===== src/rtl/fir_tap_loader.sv =====
// Coefficient loader: takes NTAPS coefficients from a valid-qualified stream,
// forwards each to a tap chain one cycle later, and tracks count, sum and timeout.
module fir_tap_loader #(
  parameter int NTAPS   = 5,
  parameter int TW      = 12,
  parameter int TIMEOUT = 1024
) (
  input  logic                       i_clk,
  input  logic                       i_reset,
  input  logic                       i_start,
  input  logic                       i_valid,
  input  logic [TW-1:0]              i_coef,
  output logic                       o_ready,
  output logic                       o_tap_wr,
  output logic [TW-1:0]              o_tap,
  output logic                       o_busy,
  output logic                       o_done,
  output logic                       o_err,
  output logic [$clog2(NTAPS+1)-1:0] o_count,
  output logic [TW+7:0]              o_sum
);

  localparam int CW = $clog2(NTAPS + 1);
  localparam int IW = $clog2(TIMEOUT);
  localparam int SW = TW + 8;
  localparam logic [CW-1:0] LAST_CNT = CW'(NTAPS - 1);
  // Abort fires on the idle cycle that would bring the counter to TIMEOUT-1.
  localparam logic [IW-1:0] IDLE_LIM = IW'(TIMEOUT - 2);

  typedef enum logic [1:0] {
    S_IDLE = 2'd0,
    S_LOAD = 2'd1,
    S_FIN  = 2'd2
  } state_t;

  state_t          state_q, state_d;
  logic            ready_s, busy_s, accept_s;
  logic            tap_wr_q, tap_wr_d;
  logic [TW-1:0]   tap_q, tap_d;
  logic            done_q, done_d;
  logic            err_q, err_d;
  logic [CW-1:0]   count_q, count_d;
  logic [SW-1:0]   sum_q, sum_d;
  logic [IW-1:0]   idle_q, idle_d;

  assign accept_s = i_valid & ready_s;

  // State register
  always_ff @(posedge i_clk or posedge i_reset) begin
    if (i_reset) begin
      state_q <= S_IDLE;
    end else begin
      state_q <= state_d;
    end
  end

  // Next-state logic
  always_comb begin
    state_d = state_q;
    case (state_q)
      S_IDLE: begin
        if (i_start) state_d = S_LOAD;
        else         state_d = S_IDLE;
      end
      S_LOAD: begin
        if (accept_s && (count_q == LAST_CNT))      state_d = S_FIN;
        else if (!accept_s && (idle_q == IDLE_LIM)) state_d = S_IDLE;
        else                                        state_d = S_LOAD;
      end
      S_FIN:   state_d = S_IDLE;
      default: state_d = S_IDLE;
    endcase
  end

  // State-decoded outputs
  always_comb begin
    ready_s = 1'b0;
    busy_s  = 1'b0;
    case (state_q)
      S_IDLE: begin
        ready_s = 1'b0;
        busy_s  = 1'b0;
      end
      S_LOAD: begin
        ready_s = 1'b1;
        busy_s  = 1'b1;
      end
      S_FIN: begin
        ready_s = 1'b0;
        busy_s  = 1'b1;
      end
      default: begin
        ready_s = 1'b0;
        busy_s  = 1'b0;
      end
    endcase
  end

  // Datapath next values; an accept always wins over a timeout
  always_comb begin
    tap_wr_d = accept_s;
    tap_d    = accept_s ? i_coef : tap_q;
    done_d   = (state_q == S_FIN);
    err_d    = err_q;
    count_d  = count_q;
    sum_d    = sum_q;
    idle_d   = idle_q;
    if ((state_q == S_IDLE) && i_start) begin
      err_d   = 1'b0;
      count_d = {CW{1'b0}};
      sum_d   = {SW{1'b0}};
      idle_d  = {IW{1'b0}};
    end else if (accept_s) begin
      count_d = count_q + 1'b1;
      sum_d   = sum_q + {8'd0, i_coef};
      idle_d  = {IW{1'b0}};
    end else if (state_q == S_LOAD) begin
      idle_d = idle_q + 1'b1;
      if (idle_q == IDLE_LIM) err_d = 1'b1;
      else                    err_d = err_q;
    end else begin
      idle_d = idle_q;
    end
  end

  // Datapath registers
  always_ff @(posedge i_clk or posedge i_reset) begin
    if (i_reset) begin
      tap_wr_q <= 1'b0;
      tap_q    <= {TW{1'b0}};
      done_q   <= 1'b0;
      err_q    <= 1'b0;
      count_q  <= {CW{1'b0}};
      sum_q    <= {SW{1'b0}};
      idle_q   <= {IW{1'b0}};
    end else begin
      tap_wr_q <= tap_wr_d;
      tap_q    <= tap_d;
      done_q   <= done_d;
      err_q    <= err_d;
      count_q  <= count_d;
      sum_q    <= sum_d;
      idle_q   <= idle_d;
    end
  end

  assign o_ready  = ready_s;
  assign o_busy   = busy_s;
  assign o_tap_wr = tap_wr_q;
  assign o_tap    = tap_q;
  assign o_done   = done_q;
  assign o_err    = err_q;
  assign o_count  = count_q;
  assign o_sum    = sum_q;

endmodule


===== config.mk =====
export PLATFORM = asap7
export DESIGN_NAME = fir_tap_loader
export DESIGN_NICKNAME = d
export VERILOG_FILES = /design/src/rtl/fir_tap_loader.sv
export SDC_FILE = /design/constraint.sdc
export NUM_CORES = 1
export LEC_CHECK = 0
export ABC_AREA = 0
export BUFFER_PORTS_ARGS = -buffer_cell BUFx2_ASAP7_75t_R
export CAP_MARGIN = 20
export CORE_UTILIZATION = 40
export CORNER = BC
export DETAILED_ROUTE_END_ITERATION = 16
export GPL_TIMING_DRIVEN = 0
export HOLD_SLACK_MARGIN = 10.0
export PLACE_DENSITY = 0.62
export SYNTH_ARGS = -nofsm -noshare
export SYNTH_HDL_FRONTEND = slang
export SYNTH_SLANG_ARGS = --single-unit

===== constraint.sdc =====
# times in ps, capacitances in fF
create_clock -name i_clk -period 400 [get_ports i_clk]
set_input_delay 20 -clock i_clk [delete_from_list [all_inputs] [get_ports i_clk]]
set_output_delay 20 -clock i_clk [all_outputs]
set_load 2 [all_outputs]

==> flow_summary.json, run 1 <==
{
  "drt-initial-drc-count": 31,
  "reg2reg_setup_slack_ps": 123,
  "postPlaceCellArea_sq_um": 55.8,
  "drt-total-wl_um": 967,
  "ys_seq_elements": 50,
  "rows": 39,
  "cts.clk_slew.worst_paths_ps": 23,
  "yosysSeqAreaShare_pct": 40.3,
  "use_m4_pct": 2.36,
  "stdcell_count": 550,
  "dp.cells": 528,
  "fp.dieW_um": 12.8,
  "critical-path-top-delay-family": "compound AO/OA/AOI/OAI gates",
  "syn_avg_cell_area_sq_um": 0.136,
  "crit_start": "o_sum[0]$_DFFE_PP0P_",
  "power_density_nw_per_um2": 17600,
  "crit_type": "reg2reg",
  "grt_pass1_vias": 3346,
  "fp.dieH_um": 12.8,
  "power_leakage_nw": 29.9,
  "min_path_type": "in2async",
  "first_pass_iters": 4,
  "ys.flop_type": "DFFASRHQNx1",
  "post-dp-hpwl_um": 740,
  "cp.required_ps": 432,
  "ios": 56,
  "crit_top_cell": "OA211x2",
  "synth.cell_area_sq_um": 47.0,
  "vdd_drop_max_uv": 5040,
  "final_area_sq_um": 57.6,
  "coreArea_sq_um": 114,
  "crit_path_start_kind": "flip-flop",
  "final_hold_viol_count": 0,
  "gp_congestion": 0.531,
  "wl_per_cell_um": 1.76,
  "cts_buffers": 5,
  "num_vias": 3465,
  "vias_per_cell": 6.30,
  "start_util_pct": 41.3,
  "clkLatencyLatePin_ps": 45,
  "maxSlewViolCount": 0,
  "grt_overflow": 0,
  "setup_tns_ps": 0,
  "maxSlewHeadroom_pct": 62.8,
  "clock_skew_ps": 3.68,
  "drt_drc_violations_left": 0,
  "crit_fanout": 4,
  "async_flop_share_pct": 100,
  "cts_max_path_buffers": 2,
  "n_antenna_cell": 0,
  "grt_first_pass_wirelength_um": 1570,
  "post-route-min-period_ps": 277,
  "cap_violations": 0,
  "r2r-start": "o_sum[0]$_DFFE_PP0P_",
  "synth_cell_type_count": 42,
  "design.die.area_sq_um": 165,
  "use_m3_pct": 14.6,
  "slowest_stage": "DFFASRHQNx1",
  "grt_usage_pct": 7.25,
  "worstSetupEndpointType": "flip-flop",
  "arrival_ps": 310,
  "status": "finished clean",
  "ys_warn_count": 1,
  "fin_nets": 489,
  "syn_inst": 345,
  "grt_max_degree": 19,
  "portBuffers": 54,
  "fin_crit_sh_pct": 69.3,
  "tightest_slew_ps": 119,
  "holdWs_ps": 10.9,
  "grt_busiest_layer": "M2",
  "path_cells": "INVx1 > AND2x2 > FAx1 > MAJx2 > OA211x2 > OA211x2 > OR5x1 > AND5x1 > OA211x2 > AOI21x1",
  "setup_viol": 0,
  "power_w": 0.00101,
  "antenna_left": 0,
  "cts_tree": "built",
  "ctsRootBufferMaster": "BUFx4",
  "fmax_mhz": 3610,
  "htree_levels": 2,
  "clock_sinks": 50,
  "worst-path-buf-inv": 1,
  "grt_setup_unrepaired": "false",
  "grt.m2_usage_pct": 16.4,
  "synthToLayoutAreaGrowth_pct": 22.6,
  "drive_gt1_share_pct": 40.0,
  "slowest_delay_ps": 46
}
## per-stage QoR
stage          util, %  setup WS [ps]
5_1_grt           50.7            113
4_1_cts           50.7            122
2_1_floorplan        -            133
3_5_place_dp      49.1            128
3_3_place_gp      48.7            129
6_report          50.7            123
## registers in the layout, indices dropped and copies added, names as in the netlist
name and count:
o_count 3, o_tap_wr 1, idle_q 10, o_sum 20, o_err 1, o_done 1
o_tap 12, state_q 2
## cell usage after synthesis (all sizes together) (3+ instances only)
master / number / area, sq um
OAI22: 3 / 0.437
INV: 57 / 2.64
XOR2: 8 / 1.28
BUF: 10 / 0.846
DFFASRHQN: 50 / 19.0
NOR3: 4 / 0.642
NAND2: 26 / 2.27
OA21: 16 / 1.63
OR3: 11 / 1.01
AO21: 24 / 2.10
OA211: 8 / 0.933
NOR2: 6 / 0.525
AOI21: 5 / 0.583
AND3: 27 / 2.41
AND4: 4 / 0.423
OAI21: 9 / 1.05
MAJ: 3 / 0.394
AO22: 4 / 0.525
AO32: 4 / 0.467
XNOR2: 10 / 1.63
OR4: 5 / 0.510
AND2: 25 / 2.25
OR5: 3 / 0.350
OR2: 12 / 1.11
## path summary, 6_finish.rpt
kind,end,depth (start not counted)
setup reg to reg,o_sum[10]$_DFFE_PP0P_,10
hold / removal,o_tap[2]$_DFFE_PP0P_,3
min in group i_clk,o_sum[1]$_DFFE_PP0P_,4
setup / recovery,o_sum[10]$_DFFE_PP0P_,10
hold reg to reg,o_sum[1]$_DFFE_PP0P_,1
max in group asynchronous,o_sum[19]$_DFFE_PP0P_,5
## report_power, final
group	switching [W]	internal (W)
Clock	0.0000647	0.0000338
Combinational	0.000304	0.000303
Sequential	0.0000559	0.000250
Total	0.000425	0.000587
## placed cells by master, fill, tap and decap left out, types with 3 or more instances in the layout
cell         count
MAJx2            3
AO32x1           4
AO22x1           4
AND2x2          24
INVx2           10
OR2x2           10
INVx1           47
BUFx4            5
NOR3x1           4
AO21x1          24
NOR2x1           6
NAND2x1         26
AND3x1          24
AOI21x1          5
OA21x2          16
OAI21x1          9
BUFx2           77
XOR2x2           8
OR3x1           10
TIEHIx1         50
OA211x2          8
OR4x1            5
AND3x2           3
OR5x1            3
AND4x1           3
XNOR2x2          8
OAI22x1          3
DFFASRHQNx1     50
## routing by layer
layer / part of all wire (%) / wire, um
M6: 0 / 0
M5: 2.9 / 28
M2: 42 / 403
M7: 0 / 0
M3: 47 / 459
M4: 7.9 / 76
## cell type report
type	count	area, sq um
Timing Repair Buffer	71	5.53
Clock buffer	5	0.510
Multi-Input combinational cell	227	24.5
Clock inverter	2	0.175
Tie cell	50	2.19
Fill cell	650	56.1
Inverter	57	2.64
Tap cell	78	2.27
Buffer	10	0.846
Sequential cell	50	19.0
## cell families after synthesis
logic type               synth area share (%)
AO/OA/AOI/OAI                            19.0
XOR/XNOR                                 6.21
other                                  0.0931
AND/OR/NAND/NOR                          25.7
flip-flops                               40.3
adder cells (fa/ha/maj)                  1.27
buffers and inverters                    7.42
## tightest hold or removal path: cells and delay by family
kind / cells / cell delay [ps]
buffers and inverters: 3 / 67
## repair_timing
| item | in CTS | in global routing |
|---|---|---|
| setup buffers | 0 | 0 |
| hold buffers | 15 | 0 |
| hold endpoints to repair | 36 | 0 |
| gates resized for setup | 0 | 0 |
Power figures use the tool's default switching activity.
==> run 2: changes to the inputs <==
--- a/config.mk
+++ b/config.mk
@@ -13,7 +13,7 @@
 export DETAILED_ROUTE_END_ITERATION = 16
 export GPL_TIMING_DRIVEN = 0
 export HOLD_SLACK_MARGIN = 10.0
-export PLACE_DENSITY = 0.62
+export PLACE_DENSITY = 0.64
 export SYNTH_ARGS = -nofsm -noshare
 export SYNTH_HDL_FRONTEND = slang
 export SYNTH_SLANG_ARGS = --single-unit
==> constraint.sdc (replaced) <==
# times in ps, capacitances in fF
create_clock -name i_clk -period 240 [get_ports i_clk]
set_input_delay 12 -clock i_clk [delete_from_list [all_inputs] [get_ports i_clk]]
set_output_delay 12 -clock i_clk [all_outputs]
set_load 2 [all_outputs]
==> flow_summary.json, run 2 (synthesis gave the netlist of run 1 again) <==
{
  "status": "finished, violations left",
  "violations": "negative setup slack",
  "grt_max_degree": 21,
  "post-dp-hpwl_um": 725,
  "critical-path-top-delay-family": "compound AO/OA/AOI/OAI gates",
  "worstSetupEndpointType": "flip-flop",
  "m4_length_um": 91,
  "antenna_left": 0,
  "grt_usage_pct": 7.20,
  "drive_gt1_share_pct": 45.6,
  "gp_congestion": 0.540,
  "wl_m3_um": 482,
  "power_leakage_nw": 32.9,
  "grt_pass1_vias": 3440,
  "coreArea_sq_um": 114,
  "layout_setup_ws_ps": -24.2,
  "ctsRootBufferMaster": "BUFx4",
  "layout_common_cells": "BUFx2 (89), DFFASRHQNx1 (50), TIEHIx1 (50)",
  "power_w": 0.00179,
  "slowest_delay_ps": 49,
  "drt-total-wl_um": 964,
  "path_cells": "INVx2 > AND2x4 > FAx1 > MAJx2 > OA211x2 > OA211x2 > OR5x1 > AND5x1 > OA211x2 > AOI21x1",
  "cts_tree": "built",
  "clock_skew_ps": 3.11,
  "crit_start": "o_sum[0]$_DFFE_PP0P_",
  "largest_register_ffs": 20,
  "r2r-start": "o_sum[0]$_DFFE_PP0P_",
  "fp.dieH_um": 12.8,
  "min_path_type": "in2async",
  "maxSlewHeadroom_pct": 67.9,
  "post-route-min-period_ps": 264,
  "power_density_nw_per_um2": 29400,
  "start_util_pct": 41.3,
  "crit_fanout": 4,
  "rows": 39,
  "n_antenna_cell": 0,
  "num-fill-cells": 624,
  "cp.required_ps": 271,
  "crit_top_cell": "OA211x2",
  "cap_violations": 0,
  "final_util_pct": 53.5,
  "htree_levels": 2,
  "vdd_drop_max_uv": 8980,
  "crit_path_start_kind": "flip-flop",
  "clkLatencyLatePin_ps": 44,
  "wl_per_cell_um": 1.65,
  "drt-initial-drc-count": 70,
  "maxSlewViolCount": 0,
  "tightest_slew_ps": 103,
  "num_vias": 3584,
  "grt_first_pass_wirelength_um": 1560,
  "cts_max_path_buffers": 2,
  "cts.clk_slew.worst_paths_ps": 22,
  "grt_setup_unrepaired": "true",
  "portBuffers": 54,
  "clock_sinks": 50,
  "top_layer_used": "M5",
  "fin_crit_sh_pct": 110,
  "crit_type": "reg2reg",
  "arrival_ps": 295,
  "drt_drc_violations_left": 0,
  "synthToLayoutAreaGrowth_pct": 29.5,
  "cts_buffers": 5,
  "worst-path-buf-inv": 1,
  "fp.dieW_um": 12.8,
  "grt_overflow": 0,
  "final_hold_viol_count": 0,
  "fin_nets": 524,
  "slowest_stage": "DFFASRHQNx1",
  "ios": 56,
  "design.die.area_sq_um": 165,
  "final_common_cell": "BUFx2",
  "setup_viol": 11,
  "fmax_mhz": 3790,
  "first_pass_iters": 4,
  "m2Wirelength_um": 367,
  "vias_per_cell": 6.13
}
==> run 2: final timing paths <==
kind	to	cells past startpoint	slack [ps]
max reg2reg	o_sum[10]$_DFFE_PP0P_	10	-24
min in group i_clk	o_tap[9]$_DFFE_PP0P_	4	12
max	o_sum[10]$_DFFE_PP0P_	10	-24
min	o_sum[19]$_DFFE_PP0P_	4	12
min reg2reg	o_sum[1]$_DFFE_PP0P_	1	42
max in group asynchronous	o_sum[6]$_DFFE_PP0P_	5	161
==> run 2: tightest hold or removal path, cell delays in order <==
cell and delay, ps:
BUFx2 10, BUFx2 12, BUFx2 12, INVx1 39
==> run 2: through the flow <==
stage / area [sq um] / setup slack (ps) / hold slack, ps / cells / setup TNS (ps)
finish: 60.9 / -24.2 / 11.7 / 585 / -175
floorplan: 49.2 / -22.6 / 16.5 / 394 / -34.0
global route: 60.9 / -31.4 / 12.2 / 585 / -246
detailed placement: 55.9 / -28.2 / 33.4 / 528 / -154
CTS: 60.2 / -28.0 / 11.2 / 578 / -89.5
global placement: 55.4 / -28.2 / 33.4 / 526 / -136
==> run 2: routing by layer <==
layer	track usage, %	up-vias
M4	2.33	30
M7	0	-
M3	14.8	172
M5	1.63	0
M2	16.2	1962
M6	0	0
M1	-	1420
==> run 2: layout make-up <==
| class | instances | area [sq um] | share of cell area [%] |
|---|---|---|---|
| Buffer | 10 | 0.875 | 1.44 |
| Clock buffer | 5 | 0.510 | 0.838 |
| Clock inverter | 2 | 0.175 | 0.287 |
| Inverter | 57 | 2.67 | 4.38 |
| Multi-Input combinational cell | 227 | 24.8 | 40.7 |
| Sequential cell | 50 | 19.0 | 31.1 |
| Tap cell | 78 | 2.27 | 3.74 |
| Tie cell | 50 | 2.19 | 3.59 |
| Timing Repair Buffer | 106 | 8.44 | 13.9 |
==> run 2: where the power goes <==
part | leakage [nW] | switching, W | internal, W | total, W
combinational | 26.9 | 0.000537 | 0.000582 | 0.00112
sequential | 5.58 | 0.0000885 | 0.000417 | 0.000506
clock | 0.511 | 0.000108 | 0.0000560 | 0.000164
total | 32.9 | 0.000734 | 0.00106 | 0.00179
==> run 2: timing repair <==
action	CTS	global route
pin swaps	16	12
gates cloned	1	0
setup endpoints to repair	21	24
hold buffers	29	0
gates resized for setup	7	3
setup buffers	13	7
hold endpoints to repair	39	0
==> run 3: changes to the inputs <==
--- a/config.mk
+++ b/config.mk
@@ -8,12 +8,14 @@
 export ABC_AREA = 0
 export BUFFER_PORTS_ARGS = -buffer_cell BUFx2_ASAP7_75t_R
 export CAP_MARGIN = 20
+export CORE_MARGIN = 0.5
 export CORE_UTILIZATION = 40
 export CORNER = BC
+export CTS_CLUSTER_SIZE = 24
 export DETAILED_ROUTE_END_ITERATION = 16
 export GPL_TIMING_DRIVEN = 0
 export HOLD_SLACK_MARGIN = 10.0
-export PLACE_DENSITY = 0.64
+export PLACE_DENSITY = 0.62
 export SYNTH_ARGS = -nofsm -noshare
 export SYNTH_HDL_FRONTEND = slang
 export SYNTH_SLANG_ARGS = --single-unit
==> constraint.sdc (replaced) <==
# times in ps, capacitances in fF
create_clock -name i_clk -period 316 [get_ports i_clk]
set_input_delay 15.8 -clock i_clk [delete_from_list [all_inputs] [get_ports i_clk]]
set_output_delay 15.8 -clock i_clk [all_outputs]
set_load 2 [all_outputs]
==> flow_summary.json, run 3 (synthesis gave the netlist of run 1 again) <==
{
  "status": "finished clean",
  "ctsRootBufferMaster": "BUFx4",
  "grt_pass1_vias": 3216,
  "n_antenna_cell": 0,
  "synthToLayoutAreaGrowth_pct": 24.4,
  "num_vias": 3499,
  "clkLatencyLatePin_ps": 45,
  "fin_nets": 497,
  "drt-total-wl_um": 932,
  "clock_sinks": 50,
  "grt_overflow": 0,
  "cp.required_ps": 347,
  "grt_usage_pct": 8.63,
  "p_sw_share_pct": 41.1,
  "min_path_type": "in2async",
  "post-dp-hpwl_um": 711,
  "ios": 56,
  "power_density_nw_per_um2": 22400,
  "cts.clk_slew.worst_paths_ps": 22,
  "crit_fanout": 4,
  "grt_first_pass_wirelength_um": 1540,
  "dp_slack_ps": 41.9,
  "cts_buffers": 5,
  "fp.dieH_um": 11.8,
  "p_int_w": 0.000771,
  "cts_tree": "built",
  "rows": 39,
  "worstSetupEndpointType": "flip-flop",
  "fp.dieW_um": 11.8,
  "antenna_left": 0,
  "cts_max_path_buffers": 2,
  "drive_gt1_share_pct": 41.2,
  "final_hold_viol_count": 0,
  "layout_setup_ws_ps": 35.8,
  "cap_violations": 0,
  "gp_congestion": 0.533,
  "vias_per_cell": 6.26,
  "postCtsSetupBuffers": 0,
  "dp.cells": 528,
  "clockPowerShare_pct": 11.3,
  "fmax_mhz": 3570,
  "maxSlewHeadroom_pct": 71.7,
  "clock_skew_ps": 2.91,
  "vdd_drop_max_uv": 6890,
  "hold_buffers": 22,
  "wl_per_cell_um": 1.67,
  "portBuffers": 54,
  "p_comb_share_pct": 59.0,
  "grt_max_degree": 22,
  "tightest_slew_ps": 90.5,
  "coreArea_sq_um": 113,
  "layout_common_cells": "BUFx2 (86), DFFASRHQNx1 (50), TIEHIx1 (50)",
  "arrival_ps": 311,
  "drt_drc_violations_left": 0,
  "setup_tns_ps": 0,
  "power_leakage_nw": 30.5,
  "largest_register_ffs": 20,
  "start_util_pct": 41.5,
  "crit_type": "reg2reg",
  "maxSlewViolCount": 0,
  "setup_viol": 0,
  "first_pass_iters": 4,
  "stdcell_count": 559,
  "crit_path_start_kind": "flip-flop",
  "post-route-min-period_ps": 280,
  "design.die.area_sq_um": 140,
  "drt-initial-drc-count": 60,
  "fin_crit_sh_pct": 88.7,
  "cts_resized": 0,
  "final_common_cell": "BUFx2",
  "htree_levels": 2,
  "p_switching_w": 0.000538,
  "grt_setup_unrepaired": "false",
  "seqPwrFrac_pct": 29.7
}
## run 3: area by class of cell
cell class,instances,area [sq um]
fill,627,54.7
multi-input combinational,227,24.5
sequential,50,19.0
timing repair buffer,79,6.14
inverter,57,2.64
tap,78,2.27
tie,50,2.19
buffer,10,0.846
clock buffer,7,0.816
clock inverter,1,0.102
## run 3: metal layers
metal	up-vias	wire length [um]	global-route usage, %
M1	1368	-	-
M2	1946	394	20.8
M3	155	457	17.3
M4	30	58	2.15
M5	0	22	2.07
M6	0	0	0
M7	-	0	0
## run 3: worst max-delay path, stage by stage (launching register included)
cell and delay (ps):
DFFASRHQNx1 46, INVx1 17, AND2x2 18, FAx1 19, MAJx2 28, OA211x2 24
OA211x2 28, OR5x1 32, AND5x1 20, OA211x2 24, AOI21x1 9
## run 3: worst paths after layout
path / from / end / slack, ps / cells past startpoint
max: o_sum[0]$_DFFE_PP0P_ / o_sum[10]$_DFFE_PP0P_ / 36 / 10
min: i_reset / o_tap[3]$_DFFE_PP0P_ / 10 / 4
max reg2reg: o_sum[0]$_DFFE_PP0P_ / o_sum[10]$_DFFE_PP0P_ / 36 / 10
min reg2reg: o_sum[1]$_DFFE_PP0P_ / o_sum[1]$_DFFE_PP0P_ / 40 / 1
max in group asynchronous: i_reset / o_sum[12]$_DFFE_PP0P_ / 231 / 6
min in group i_clk: i_coef[10] / o_tap[10]$_DFFE_PP0P_ / 12 / 4
## run 3: metrics by stage
stage          hold slack, ps  cell area (sq um)  total power [W]  utilization (%)
2_1_floorplan            20.3               49.1          0.00101                -
3_3_place_gp             37.7               55.3          0.00115             48.9
3_5_place_dp             37.3               55.9          0.00116             49.4
4_1_cts                  10.2               58.4          0.00132             51.6
5_1_grt                  10.9               58.5          0.00136             51.7
6_report                 9.64               58.5          0.00131             51.7
## run 3: power groups by stage
stage | combinational (W) | clock [W] | sequential [W]
final | 0.000773 | 0.000148 | 0.000388
after global routing | 0.000808 | 0.000158 | 0.000395
after CTS | 0.000776 | 0.000151 | 0.000389
after detailed placement | 0.000765 | 0 | 0.000395
after global placement | 0.000757 | 0 | 0.000395
after floorplan | 0.000619 | 0 | 0.000388
